File: config.mk
export PLATFORM = ihp-sg13g2
export DESIGN_NAME = gpio_cfg_tx
export DESIGN_NICKNAME = d
export VERILOG_FILES = /design/src/rtl/gpio_cfg_tx_pkg.sv /design/src/rtl/gpio_cfg_tx_cmd_fifo.sv /design/src/rtl/gpio_cfg_tx.sv
export SDC_FILE = /design/constraint.sdc
export NUM_CORES = 1
export LEC_CHECK = 0
export ABC_AREA = 1
export BUFFER_PORTS_ARGS = -buffer_cell sg13g2_buf_2
export CAP_MARGIN = 10
export CORE_MARGIN = 30
export CORE_UTILIZATION = 40
export CTS_CLUSTER_SIZE = 8
export DETAILED_ROUTE_END_ITERATION = 12
export PLACE_DENSITY_LB_ADDON = 0.05
export SLEW_MARGIN = 20
export SYNTH_ARGS = -nofsm -noshare
export SYNTH_HDL_FRONTEND = slang
export SYNTH_SLANG_ARGS = --single-unit
File: constraint.sdc
create_clock -name clk -period 0.8 [get_ports clk]
set_input_delay 0.04 -clock clk [delete_from_list [all_inputs] [get_ports clk]]
set_output_delay 0.04 -clock clk [all_outputs]
set_load 0.05 [all_outputs]
File: src/rtl/gpio_cfg_tx_pkg.sv
// ising_config: GPIO field layout, command type and FSM states shared by gpio_cfg_tx and its queue
package ising_config;
  localparam int ADDR_W   = 16;
  localparam int DATA_W   = 8;
  localparam int GPIO_W   = 32;
  localparam int ADDR_LSB = 0;
  localparam int ADDR_MSB = 15;
  localparam int DATA_LSB = 16;
  localparam int DATA_MSB = 23;
  localparam int WCLK_BIT = 24;
  typedef struct packed {
    logic [ADDR_W-1:0] addr;
    logic [DATA_W-1:0] data;
  } gpio_cmd_t;
  typedef enum logic [1:0] {ST_IDLE, ST_SETUP, ST_STROBE, ST_HOLD} tx_state_e;
endpackage

File: src/rtl/gpio_cfg_tx_cmd_fifo.sv
// gpio_cmd_fifo: command queue of gpio_cmd_t; a full queue refuses pushes even on a popping edge
module gpio_cmd_fifo
  import ising_config::*;
#(
  parameter int DEPTH = 4
) (
  input  logic      clk,
  input  logic      rst,
  input  logic      push_i,
  input  logic      pop_i,
  input  gpio_cmd_t din_i,
  output gpio_cmd_t dout_o,
  output logic      full_o,
  output logic      empty_o
);
  localparam int AW = $clog2(DEPTH);
  gpio_cmd_t mem_q [DEPTH];
  logic [AW-1:0] wr_q, rd_q;
  logic [AW:0] cnt_q;
  logic push_ok, pop_ok;
  assign full_o  = cnt_q == (AW+1)'(DEPTH);
  assign empty_o = cnt_q == '0;
  assign push_ok = push_i && !full_o;
  assign pop_ok  = pop_i && !empty_o;
  assign dout_o  = mem_q[rd_q];
  always_ff @(posedge clk) begin
    if (rst) begin
      wr_q  <= '0;
      rd_q  <= '0;
      cnt_q <= '0;
    end else begin
      wr_q  <= wr_q + AW'(push_ok);
      rd_q  <= rd_q + AW'(pop_ok);
      cnt_q <= cnt_q + (AW+1)'(push_ok) - (AW+1)'(pop_ok);
    end
  end
  always_ff @(posedge clk) begin
    if (push_ok) mem_q[wr_q] <= din_i;
  end
endmodule

File: src/rtl/gpio_cfg_tx.sv
// gpio_cfg_tx: config writes bit-banged onto gpio_out (setup/strobe/hold); ISING_GPIO_TX_FIFO_EN adds a command queue
module gpio_cfg_tx
  import ising_config::*;
#(
  parameter int SETUP_CYC  = 2,
  parameter int STROBE_CYC = 2,
  parameter int HOLD_CYC   = 2,
  parameter int FIFO_DEPTH = 4
) (
  input  logic              clk,
  input  logic              rst,
  input  logic              cmd_valid,
  output logic              cmd_ready,
  input  logic [ADDR_W-1:0] cmd_addr,
  input  logic [DATA_W-1:0] cmd_data,
  output logic [GPIO_W-1:0] gpio_out,
  output logic              busy,
  output logic              tx_done
);
  if (SETUP_CYC < 1 || SETUP_CYC > 15 || STROBE_CYC < 1 || STROBE_CYC > 15 ||
      HOLD_CYC < 1 || HOLD_CYC > 15 || FIFO_DEPTH < 2 || FIFO_DEPTH > 16 ||
      (FIFO_DEPTH & (FIFO_DEPTH - 1)) != 0) begin : g_bad_cfg
    $error("gpio_cfg_tx: parameter out of range");
  end
  tx_state_e state_q, state_d;
  logic [3:0] cnt_q, cnt_d;
  gpio_cmd_t cmd_q, cmd_d, next_cmd;
  logic wclk_q, wclk_d;
  logic cmd_avail, load;
  logic setup_last, strobe_last, hold_last;
`ifdef ISING_GPIO_TX_FIFO_EN
  logic fifo_full, fifo_empty;
  gpio_cmd_fifo #(.DEPTH(FIFO_DEPTH)) u_fifo (
    .clk     (clk),
    .rst     (rst),
    .push_i  (cmd_valid && cmd_ready),
    .pop_i   (load),
    .din_i   (gpio_cmd_t'({cmd_addr, cmd_data})),
    .dout_o  (next_cmd),
    .full_o  (fifo_full),
    .empty_o (fifo_empty)
  );
  assign cmd_ready = !rst && !fifo_full;
  assign cmd_avail = !fifo_empty;
  assign busy      = state_q != ST_IDLE || !fifo_empty;
`else
  // Without a queue the command is taken straight from the port while idle.
  assign cmd_ready = !rst && state_q == ST_IDLE;
  assign cmd_avail = cmd_valid && cmd_ready;
  assign next_cmd  = gpio_cmd_t'({cmd_addr, cmd_data});
  assign busy      = state_q != ST_IDLE;
`endif
  assign setup_last  = state_q == ST_SETUP && cnt_q == 4'(SETUP_CYC - 1);
  assign strobe_last = state_q == ST_STROBE && cnt_q == 4'(STROBE_CYC - 1);
  assign hold_last   = state_q == ST_HOLD && cnt_q == 4'(HOLD_CYC - 1);
  assign tx_done     = hold_last;
  always_comb begin
    state_d = state_q;
    cnt_d   = cnt_q + 4'd1;
    cmd_d   = cmd_q;
    wclk_d  = wclk_q;
    load    = 1'b0;
    case (state_q)
      ST_IDLE: begin
        cnt_d = '0;
        if (cmd_avail) begin
          state_d = ST_SETUP;
          load    = 1'b1;
        end
      end
      ST_SETUP: if (setup_last) begin
        state_d = ST_STROBE;
        cnt_d   = '0;
        wclk_d  = 1'b1;
      end
      ST_STROBE: if (strobe_last) begin
        state_d = ST_HOLD;
        cnt_d   = '0;
        wclk_d  = 1'b0;
      end
      ST_HOLD: if (hold_last) begin
        state_d = cmd_avail ? ST_SETUP : ST_IDLE;
        cnt_d   = '0;
        load    = cmd_avail;
      end
      default: begin
        state_d = ST_IDLE;
        cnt_d   = '0;
        wclk_d  = 1'b0;
      end
    endcase
    if (load) cmd_d = next_cmd;
  end
  always_ff @(posedge clk) begin
    if (rst) begin
      state_q <= ST_IDLE;
      cnt_q   <= '0;
      cmd_q   <= '0;
      wclk_q  <= 1'b0;
    end else begin
      state_q <= state_d;
      cnt_q   <= cnt_d;
      cmd_q   <= cmd_d;
      wclk_q  <= wclk_d;
    end
  end
  always_comb begin
    gpio_out                    = '0;
    gpio_out[ADDR_MSB:ADDR_LSB] = cmd_q.addr;
    gpio_out[DATA_MSB:DATA_LSB] = cmd_q.data;
    gpio_out[WCLK_BIT]          = wclk_q;
  end
endmodule

==> qor.csv, run 1 <==
stage,metric,value,unit
timing,unrepaired setup endpoints after global routing,true,
cells_and_area,design area,4080,um2
floorplanning,height of the die,142,um
clock_tree,CTS Buf Count,9,
timing,Final min period,0.855,ns
min_path,worst hold path type,input pin to flop,
floorplanning,Starting Density,0.413,
timing,max-fanout violation count,0,
drt,vias per inst,4.63,
timing,Final Skew,0.00345,ns
placement,detailed-placement wirelength estimate,4.84,mm
yosys,Synth top cells by count,"dfrbpq_1, nand3_1, inv_1, o21ai_1, buf_1",
drt,drc violations,0,
run_status,violated checks,negative setup slack,
yosys,most frequent cell after synthesis,dfrbpq_1,
drt,Metal3 WL,2.72,mm
drt,First DRT Iteration DRCs,71,
cells_and_area,share of cells above drive strength 1,0.306,
drt,DR pass1 iterations,4,
global_routing,largest net degree at the start of global routing,9,
run_status,status,finished with violations,
yosys,Synth Flop Type,dfrbpq_1,
drt,WL Metal4,38,um
worst_setup_path,Critical Path RT,0.76,ns
yosys,Yosys reg bits,31,
placement,Cells after DPL,249,
floorplanning,die width,142,um
global_routing,GRT Overall Usage,0.0448,
drt,drt total wl,6.43,mm
drt,wire per inst,22.1,um
power_and_ir_drop,sequential share of power,0.592,
power_and_ir_drop,Gate power share,0.213,
power_and_ir_drop,maximum VDD drop,0.00755,V
flow_run,max-cap violations,0,
yosys,"top cells by area, synth","dfrbpq_1, nand3_1, o21ai_1",
power_and_ir_drop,Clk pwr share,0.194,
floorplanning,num ports,62,
floorplanning,FP Rows,21,
power_and_ir_drop,P_int,3030,uW
cells_and_area,Fill cells,337,
timing,final setup TNS,-0.0781,ns
worst_setup_path,crit-path max FO,2,
timing,Tcrit/Tclk final,1.07,
worst_setup_path,crit start category,flop,
drt,Antenna Nets Post-Route,0,
clock_tree,clock slew at reported path FFs,0.04,ns
clock_tree,CTS tree,built,
global_routing,first-pass GRT wire length,9.35,mm
timing,fmax,1170,MHz
yosys,Netlist cell types,21,
placement,I/O Buffers,54,
power_and_ir_drop,Power Density,964,nW/um2
clock_tree,CTS root buf,buf_4,
placement,dpl ws,-0.0227,ns
timing,Final Setup Violations,3,
global_routing,gr ovfl total,0,
worst_setup_path,Worst Setup End Kind,output port,
yosys,synthesized area per cell,16.8,um2
timing,Slew Limit Fails,0,
cells_and_area,Final nets,319,
yosys,Post-Syn Area,2660,um2
drt,vias,1346,
cells_and_area,n_diodes,0,
clock_tree,Clock Latency Late Sink,0.22,ns
floorplanning,num tapcells,0,
global_routing,initial antenna violation count,0,
floorplanning,Core Area,6440,um2
yosys,Mapped Cells,158,
cells_and_area,Layout area overhead,53.5,%
placement,placed cell area,3360,um2
yosys,"Seq/Total Area, Yosys",0.571,
timing,Worst Tran Pin Value,0.127,ns
clock_tree,CTS Sinks,31,
global_routing,vias in the first global route,1365,
yosys,"area leader, netlist",dfrbpq_1,
clock_tree,H-tree Lvls,3,
timing,PnR worst setup slack,-0.0553,ns
power_and_ir_drop,switching share of power,0.230,
power_and_ir_drop,P_sw,904,uW
worst_setup_path,WS Path Type,flop to output port,
worst_setup_path,WP data arrival,0.82,ns
yosys,top cell type's share of synthesized area,0.571,
yosys,Syn. warnings,1,
timing,endpoints failing hold,0,
floorplanning,die area,20000,um2
cells_and_area,Layout Utilization,0.634,
cells_and_area,Post-Layout Cell Count,291,
placement,gp weighted congestion,0.531,
clock_tree,maximum clock insertion buffer count,2,
drt,Metal2 wire length,3.68,mm
power_and_ir_drop,Lkg Pwr,0.178,uW
timing,Rel. slew slack,0.950,
[kinds of logic after synthesis]
| logic type | after synthesis | synth area share |
|---|---|---|
| DFF | 31 | 0.571 |
| buffers and inverters | 46 | 0.156 |
| xor gates and xnor gates | 3 | 0.0164 |
| other | 2 | 0.00546 |
| AOI/OAI and AO/OA | 26 | 0.0887 |
| and+or+nand+nor | 50 | 0.162 |
[through the flow]
stage	total power, uW	hold WS [ns]
4_1_cts	3930	0.00284
2_1_floorplan	2860	0.0927
6_report	3940	0.190
3_5_place_dp	3040	0.198
3_3_place_gp	3030	0.186
5_1_grt	4100	0.197
[final timing paths]
path,start,slack [ns],cells past startpoint,end
setup reg to reg,state_q[1]$_SDFFE_PP0P_,-0.02,6,gpio_out[22]$_SDFFE_PP0P_
hold reg to reg,gpio_out[6]$_SDFFE_PP0P_,0.29,2,gpio_out[6]$_SDFFE_PP0P_
hold / removal,rst,0.19,5,gpio_out[10]$_SDFFE_PP0P_
setup / recovery,cnt_q[0]$_SDFF_PP0_,-0.06,6,tx_done
[what timing repair did]
action                                  in CTS  in global routing
hold endpoints to repair                    24                  1
setup buffers                                8                  4
pin swaps                                    7                  6
endpoints found under the setup margin      16                 30
hold buffers                                24                  1
resized for setup                           15                  9
[power groups by stage]
stage                     Sequential [uW]  Clock [uW]  Combinational (uW)
final                                2330         765                 840
after global routing                 2340         858                 901
after CTS                            2330         792                 808
after detailed placement             2350           0                 696
after global placement               2340           0                 687
after floorplan                      2540           0                 316
[cell usage in the layout, fill, tap and decap left out]
cell type / n
xor2_1: 2
tielo: 7
buf_2: 56
dlygate4sd3_1: 25
xnor2_1: 1
buf_1: 10
nor3_1: 2
nand3_1: 30
nand2_1: 6
dfrbpq_1: 29
and2_2: 1
tiehi: 31
nand2_2: 1
buf_4: 12
dfrbpq_2: 2
nor2b_1: 2
inv_4: 1
nor2_1: 2
buf_8: 9
inv_2: 2
a21oi_1: 2
nand2b_1: 1
o21ai_1: 24
nor2_2: 5
inv_1: 28
[area by class of cell]
class | instances | area (um2) | area share
clock buffers | 9 | 131 | 0.0320
tie cells | 38 | 276 | 0.0676
inverters | 30 | 172 | 0.0422
flip-flops and latches | 31 | 1520 | 0.373
clock inverters | 1 | 5.44 | 0.00133
multi-input cells | 79 | 731 | 0.179
repair buffers | 103 | 1240 | 0.305
[worst max-delay path, cell delays in order, from the launching register on]
cell	delay, ns
dfrbpq_2	0.19
inv_2	0.03
nor2_2	0.05
and2_2	0.12
nand2_2	0.05
nor2_2	0.07
buf_8	0.10
[flip-flops by register name, indices dropped and copies added (netlist names)]
register  count
state_q       2
gpio_out     24
wclk_q        1
cnt_q         4
[metal layers]
| metal | up-vias | global-route usage | part of all wire |
|---|---|---|---|
| Metal5 | - | 0 | 0 |
| Metal4 | 0 | 0 | 0.0059 |
| Metal3 | 10 | 0.0674 | 0.42 |
| Metal2 | 589 | 0.117 | 0.57 |
| Metal1 | 747 | - | - |
No activity file was read; power rests on OpenSTA's default activity.
==> run 2, diff against run 1 <==
- ABC_AREA: 1 -> 0
==> run 2 against run 1 <==
Core utilization increased by 2.3 points. Synthesized cell count fell by 19%. Design area increased by 3.1%. The flow still finishes with violations (negative setup slack). Count of clock-buffer cells in the layout is 5 higher. Sequential power hardly changed. Global-route usage down 0.12 points. Register-to-register slack got worse by 0.03 ns. Largest cell class unchanged. Clock power rose by 13%. Area after synthesis fell by 0.48%.
==> qor.csv, run 2 <==
stage,metric,value,unit,change
worst_setup_path,crit-path max FO,2,,unchanged
run_status,violated checks,negative setup slack,,unchanged
drt,First DRT Iteration DRCs,34,,was 71
placement,Cells after DPL,225,,was 249
floorplanning,num tapcells,0,,unchanged
min_path,Hold EP,gpio_out[13]$_SDFFE_PP0P_,,was gpio_out[10]$_SDFFE_PP0P_
power_and_ir_drop,Power Density,939,nW/um2,was 964 nW/um2
yosys,Mapped Cells,128,,was 158
worst_setup_path,Buffers & Inverters on Critical Path,1,,was 2
worst_setup_path,crit path from,cnt_q[0]$_SDFF_PP0_,,unchanged
yosys,synthesized area per cell,20.7,um2,was 16.8 um2
cells_and_area,Post-Layout Cell Count,264,,was 291
clock_tree,CTS root buf,buf_4,,unchanged
floorplanning,Core Area,6400,um2,was 6440 um2
yosys,Netlist cell types,26,,was 21
worst_setup_path,WP data arrival,0.85,ns,was 0.82 ns
timing,fmax,1120,MHz,was 1170 MHz
timing,Final min period,0.893,ns,was 0.855 ns
cells_and_area,"leading cell type in the layout, fill and taps excluded",buf_2,,unchanged
cells_and_area,Layout Utilization,0.657,,was 0.634
clock_tree,maximum clock insertion buffer count,2,,unchanged
yosys,most frequent cell after synthesis,dfrbpq_1,,unchanged
clock_tree,Clock Latency Late Sink,0.22,ns,about the same
run_status,status,finished with violations,,unchanged
drt,vias per inst,4.48,,was 4.63
power_and_ir_drop,maximum VDD drop,0.00488,V,was 0.00755 V
worst_setup_path,cell family with most CP delay,simple AND/OR/NAND/NOR gates,,unchanged
yosys,"top cells by area, synth","dfrbpq_1, mux2_1, nor2b_1",,"was dfrbpq_1, nand3_1, o21ai_1"
clock_tree,CTS Sinks,31,,unchanged
drt,wire per inst,24.0,um,was 22.1 um
global_routing,GRT Overall Usage,0.0436,,was 0.0448
timing,worst hold slack,0.0151,ns,was 0.190 ns
cells_and_area,Layout area overhead,58.9,%,was 53.5%
yosys,"area leader, netlist",dfrbpq_1,,unchanged
floorplanning,FP Rows,21,,unchanged
timing,Worst Tran Pin Value,0.134,ns,was 0.127 ns
clock_tree,CTS Buf Count,9,,unchanged
timing,Rel. slew slack,0.947,,was 0.950
placement,detailed-placement wirelength estimate,4.98,mm,was 4.84 mm
timing,max-fanout violation count,0,,unchanged
timing,Final Setup Violations,25,,was 3
worst_setup_path,R2R Path End,gpio_out[6]$_SDFFE_PP0P_,,was gpio_out[22]$_SDFFE_PP0P_
worst_setup_path,launching point of the worst reg2reg path,state_q[0]$_SDFFE_PP0P_,,was state_q[1]$_SDFFE_PP0P_
floorplanning,die width,141,um,was 142 um
timing,PnR worst setup slack,-0.0928,ns,was -0.0553 ns
power_and_ir_drop,Lkg Pwr,0.170,uW,was 0.178 uW
global_routing,vias in the first global route,1297,,"was 1,365"
cells_and_area,share of cells above drive strength 1,0.326,,was 0.306
timing,unrepaired setup endpoints after global routing,true,,unchanged
cells_and_area,max reg flops,24,,unchanged
global_routing,first-pass GRT wire length,9.03,mm,was 9.35 mm
clock_tree,CTS tree,built,,unchanged
worst_setup_path,crit start category,flop,,unchanged
yosys,Synth top cells by count,"dfrbpq_1, nor2b_1, mux2_1, buf_1, nor2_1",,"was dfrbpq_1, nand3_1, inv_1, o21ai_1, buf_1"
global_routing,initial antenna violation count,0,,unchanged
worst_setup_path,Critical Path RT,0.76,ns,about the same
timing,Tcrit/Tclk final,1.12,,was 1.07
timing,endpoints failing hold,0,,unchanged
timing,Final Skew,0.00271,ns,was 0.00345 ns
cells_and_area,"commonest cells after routing, fill and taps aside","buf_2, tiehi, dfrbpq_1",,"was buf_2, tiehi, nand3_1"
placement,gp weighted congestion,0.508,,was 0.531
worst_setup_path,WS Path Type,flop to output port,,unchanged
clock_tree,H-tree Lvls,3,,unchanged
yosys,Synth Flop Type,dfrbpq_1,,unchanged
global_routing,largest net degree at the start of global routing,9,,unchanged
worst_setup_path,CP cell instances,"nor2b_2, nand3_1, nor2_2, buf_8",,"was inv_2, nor2_2, and2_2, nand2_2, nor2_2, buf_8"
drt,vias,1182,,"was 1,346"
worst_setup_path,Crit path largest cell delay,0.19,ns,about the same
yosys,top cell type's share of synthesized area,0.574,,was 0.571
worst_setup_path,Worst Setup End Kind,output port,,unchanged
timing,Slew Limit Fails,0,,unchanged
drt,drt total wl,6.33,mm,was 6.43 mm
worst_setup_path,Worst path slowest cell,dfrbpq_1,,was dfrbpq_2
floorplanning,die area,20000,um2,about the same
placement,I/O Buffers,54,,unchanged
cells_and_area,n_diodes,0,,unchanged
drt,drc violations,0,,unchanged
worst_setup_path,reg2reg path depth,5,,was 6
drt,Antenna Nets Post-Route,0,,unchanged
yosys,Yosys reg bits,31,,unchanged
flow_run,max-cap violations,0,,unchanged
min_path,worst hold stages,2,,was 5
yosys,"Seq/Total Area, Yosys",0.574,,was 0.571
floorplanning,Starting Density,0.414,,was 0.413
global_routing,gr ovfl total,0,,unchanged
drt,DR pass1 iterations,4,,unchanged
clock_tree,clock slew at reported path FFs,0.04,ns,about the same
yosys,Syn. warnings,1,,unchanged
floorplanning,num ports,62,,unchanged
min_path,worst hold path type,input pin to flop,,unchanged
floorplanning,height of the die,141,um,was 142 um
yosys,Post-Syn Area,2650,um2,was 2660 um2
cells_and_area,Final nets,287,,was 319
min_path,min-delay src,cmd_addr[13],,was rst
worst_setup_path,"reg-to-reg slack, setup",-0.05,ns,was -0.02 ns
-- run 2: cell count changes in the layout (fill, tap and decap cells not counted), sizes merged, moves of 7 or more --
| cell | delta |
|---|---|
| inv | -28 |
| nand3 | -27 |
| mux2 | +25 |
| nor2b | +25 |
| o21ai | -23 |
| buf | +7 |
| dlygate4sd3 | -7 |
-- run 2: routing by layer --
metal   routed length [um]  part of all wire  vias to the layer above  GRT usage
Metal5                   0                 0                        -          0
Metal4                  39            0.0062                        0          0
Metal3                2610              0.41                       10     0.0681
Metal2                3690              0.58                      498      0.111
Metal1                   -                 -                      674          -
-- run 2: logic make-up (layout without fill, tap and decap cells) --
| logic type | Yosys count | in the layout | synth area share |
|---|---|---|---|
| AND/OR/NAND/NOR | 48 | 48 | 0.164 |
| multiplexers | 25 | 25 | 0.172 |
| buffers and inverters | 15 | 115 | 0.0528 |
| AO/OA/AOI/OAI | 4 | 4 | 0.0158 |
| flip-flops | 31 | 31 | 0.574 |
| XOR/XNOR | 3 | 3 | 0.0164 |
| other | 2 | 38 | 0.00548 |
-- run 2: timing repair --
action | 4_1_cts | 5_1_grt
hold buffers | 9 | 9
pin swaps | 3 | 6
setup endpoints to repair | 26 | 31
hold endpoints to repair | 9 | 9
setup buffers | 5 | 2
gates resized for setup | 17 | 11
-- run 2: metrics by stage --
stage                     worst slack [ns]  setup TNS, ns  instance area [um2]  total power, uW
after detailed placement           -0.0357         -0.440                 3470             2970
after global placement              0.0190              0                 3470             2960
after global routing                -0.164          -1.78                 4210             4110
final                              -0.0928         -0.962                 4210             3950
after floorplan                     -0.328          -7.50                 2920             2780
after CTS                          -0.0705         -0.190                 3980             3940
-- run 2: how the worst max path moves through the flow --
stage	cells after the start	end
2_1_floorplan	4	gpio_out[15]$_SDFFE_PP0P_
3_3_place_gp	4	gpio_out[4]$_SDFFE_PP0P_
3_5_place_dp	4	gpio_out[6]$_SDFFE_PP0P_
4_1_cts	4	tx_done
5_1_grt	4	tx_done
6_report	4	tx_done
-- run 2: power by group --
group	internal [uW]	switching (uW)
Sequential	2250	41.5
Clock	484	379
Combinational	375	415
Total	3110	836
-- run 2: cell type report --
type | count | area [um2]
inverters | 2 | 10.9
fillers | 319 | 2190
repair buffers | 98 | 1240
clock inverters | 1 | 5.44
multi-input cells | 80 | 989
flip-flops and latches | 31 | 1520
tie cells | 38 | 276
clock buffers | 14 | 167
==> run 3, diff against run 2 <==
- CELL_PAD_IN_SITES_DETAIL_PLACEMENT: default -> 0
- CELL_PAD_IN_SITES_GLOBAL_PLACEMENT: default -> 2
- CORE_UTILIZATION: 40 -> 29
==> run 3 against run 2 <==
The run still ends with negative setup slack unresolved. Largest power group unchanged. Critical path type is now flop to flop. Critical path depth stayed put. Count of clock-buffer cells in the layout grew 1. Largest cell class unchanged. Die area grew 21%. Sequential share of layout area increased by 0.58 points.
==> qor.csv, run 3 (same netlist as run 2, synthesis figures left out) <==
stage,metric,value,unit,change
clock_tree,H-tree Lvls,3,,unchanged
cells_and_area,share of cells above drive strength 1,0.318,,was 0.326
timing,Rel. slew slack,0.935,,was 0.947
worst_setup_path,"reg-to-reg slack, setup",-0.06,ns,was -0.05 ns
floorplanning,die width,156,um,was 141 um
global_routing,vias in the first global route,1290,,"was 1,297"
power_and_ir_drop,maximum VDD drop,0.00413,V,was 0.00488 V
timing,Slew Limit Fails,0,,unchanged
clock_tree,CTS Sinks,31,,unchanged
clock_tree,maximum clock insertion buffer count,2,,unchanged
drt,drt total wl,6.40,mm,was 6.33 mm
worst_setup_path,crit start category,flop,,unchanged
worst_setup_path,Buffers & Inverters on Critical Path,1,,unchanged
clock_tree,clock slew at reported path FFs,0.04,ns,about the same
timing,Final Setup Violations,25,,unchanged
worst_setup_path,crit-path max FO,8,,was 2
placement,I/O Buffers,54,,unchanged
floorplanning,Core Area,8980,um2,was 6400 um2
drt,drc violations,0,,unchanged
timing,Final Skew,0.00356,ns,was 0.00271 ns
cells_and_area,n_diodes,0,,unchanged
cells_and_area,"leading cell type in the layout, fill and taps excluded",buf_2,,unchanged
timing,Final min period,0.860,ns,was 0.893 ns
worst_setup_path,WS Path Type,flop to flop,,was flop to output port
worst_setup_path,Critical Path RT,0.91,ns,was 0.76 ns
timing,unrepaired setup endpoints after global routing,true,,unchanged
timing,PnR worst setup slack,-0.0601,ns,was -0.0928 ns
drt,wire per inst,24.0,um,about the same
run_status,violated checks,negative setup slack,,unchanged
floorplanning,num tapcells,0,,unchanged
global_routing,initial antenna violation count,0,,unchanged
drt,DR pass1 iterations,4,,unchanged
placement,detailed-placement wirelength estimate,5.00,mm,was 4.98 mm
global_routing,largest net degree at the start of global routing,9,,unchanged
worst_setup_path,Worst path slowest cell,dfrbpq_2,,was dfrbpq_1
drt,vias,1157,,"was 1,182"
clock_tree,CTS Buf Count,9,,unchanged
floorplanning,height of the die,156,um,was 141 um
floorplanning,num ports,62,,unchanged
cells_and_area,Final nets,289,,was 287
worst_setup_path,Worst Setup End Kind,flop,,was output port
timing,Tcrit/Tclk final,1.08,,was 1.12
floorplanning,FP Rows,25,,was 21
worst_setup_path,WP data arrival,0.97,ns,was 0.85 ns
global_routing,gr ovfl total,0,,unchanged
cells_and_area,Layout Utilization,0.462,,was 0.657
timing,worst hold slack,0.0142,ns,was 0.0151 ns
cells_and_area,Layout area overhead,56.6,%,was 58.9%
clock_tree,CTS tree,built,,unchanged
timing,fmax,1160,MHz,was 1120 MHz
global_routing,GRT Overall Usage,0.0365,,was 0.0436
power_and_ir_drop,Lkg Pwr,0.328,uW,was 0.170 uW
flow_run,max-cap violations,0,,unchanged
timing,endpoints failing hold,0,,unchanged
run_status,status,finished with violations,,unchanged
cells_and_area,max reg flops,24,,unchanged
power_and_ir_drop,Power Density,949,nW/um2,was 939 nW/um2
cells_and_area,"commonest cells after routing, fill and taps aside","buf_2, tiehi, dfrbpq_1",,unchanged
floorplanning,die area,24200,um2,"was 20,000 um2"
min_path,worst hold path type,input pin to flop,,unchanged
drt,vias per inst,4.33,,was 4.48
worst_setup_path,cell family with most CP delay,simple AND/OR/NAND/NOR gates,,unchanged
clock_tree,CTS root buf,buf_4,,unchanged
worst_setup_path,Crit path largest cell delay,0.20,ns,was 0.19 ns
timing,Worst Tran Pin Value,0.163,ns,was 0.134 ns
drt,First DRT Iteration DRCs,39,,was 34
clock_tree,Clock Latency Late Sink,0.22,ns,about the same
global_routing,first-pass GRT wire length,9.03,mm,unchanged
timing,max-fanout violation count,0,,unchanged
placement,gp weighted congestion,0.520,,was 0.508
worst_setup_path,CP cell instances,"nor3_2, nand2_2, buf_8, mux2_1",,"was nor2b_2, nand3_1, nor2_2, buf_8"
floorplanning,Starting Density,0.295,,was 0.414
drt,Antenna Nets Post-Route,0,,unchanged
run 3: final timing paths:
| path | cells past startpoint | end | start |
|---|---|---|---|
| worst min-delay path | 2 | gpio_out[18]$_SDFFE_PP0P_ | cmd_data[2] |
| worst max register to register | 4 | gpio_out[4]$_SDFFE_PP0P_ | state_q[1]$_SDFFE_PP0P_ |
| worst min register to register | 2 | cnt_q[0]$_SDFF_PP0_ | cnt_q[0]$_SDFF_PP0_ |
| worst max-delay path | 4 | gpio_out[4]$_SDFFE_PP0P_ | state_q[1]$_SDFFE_PP0P_ |
run 3: stage by stage:
stage          power (uW)  instance area, um2  setup WS [ns]  setup TNS, ns  cells
2_1_floorplan        2780                2920         -0.328          -7.50    164
3_3_place_gp         2960                3440         0.0284              0    224
3_5_place_dp         2970                3440        -0.0138        -0.0774    224
4_1_cts              3950                3960        -0.0723          -1.02    257
5_1_grt              4110                4150         -0.136          -2.48    267
6_report             3930                4150        -0.0601          -1.27    267
run 3: layout make-up:
cell class / count / area [um2]
fillers: 556 / 4840
clock inverters: 1 / 5.44
inverters: 2 / 10.9
clock buffers: 15 / 174
tie cells: 38 / 276
multi-input cells: 80 / 989
repair buffers: 100 / 1160
flip-flops and latches: 31 / 1530
run 3: power by group:
group / internal (uW) / total (uW) / switching (uW)
clock: 498 / 889 / 391
sequential: 2250 / 2290 / 40.4
combinational: 345 / 749 / 404
total: 3100 / 3930 / 835
run 3: timing repair:
item / in CTS / in global routing
hold endpoints to repair: 12 / 9
setup buffers: 5 / 2
pin swaps: 5 / 4
resized for setup: 14 / 8
hold buffers: 12 / 9
setup endpoints to repair: 20 / 30
run 3: metal layers:
| metal | GRT usage | routed length [um] |
|---|---|---|
| Metal2 | 0.0931 | 3760 |
| Metal3 | 0.0571 | 2640 |
| Metal4 | 0 | 2 |
| Metal5 | 0 | 0 |
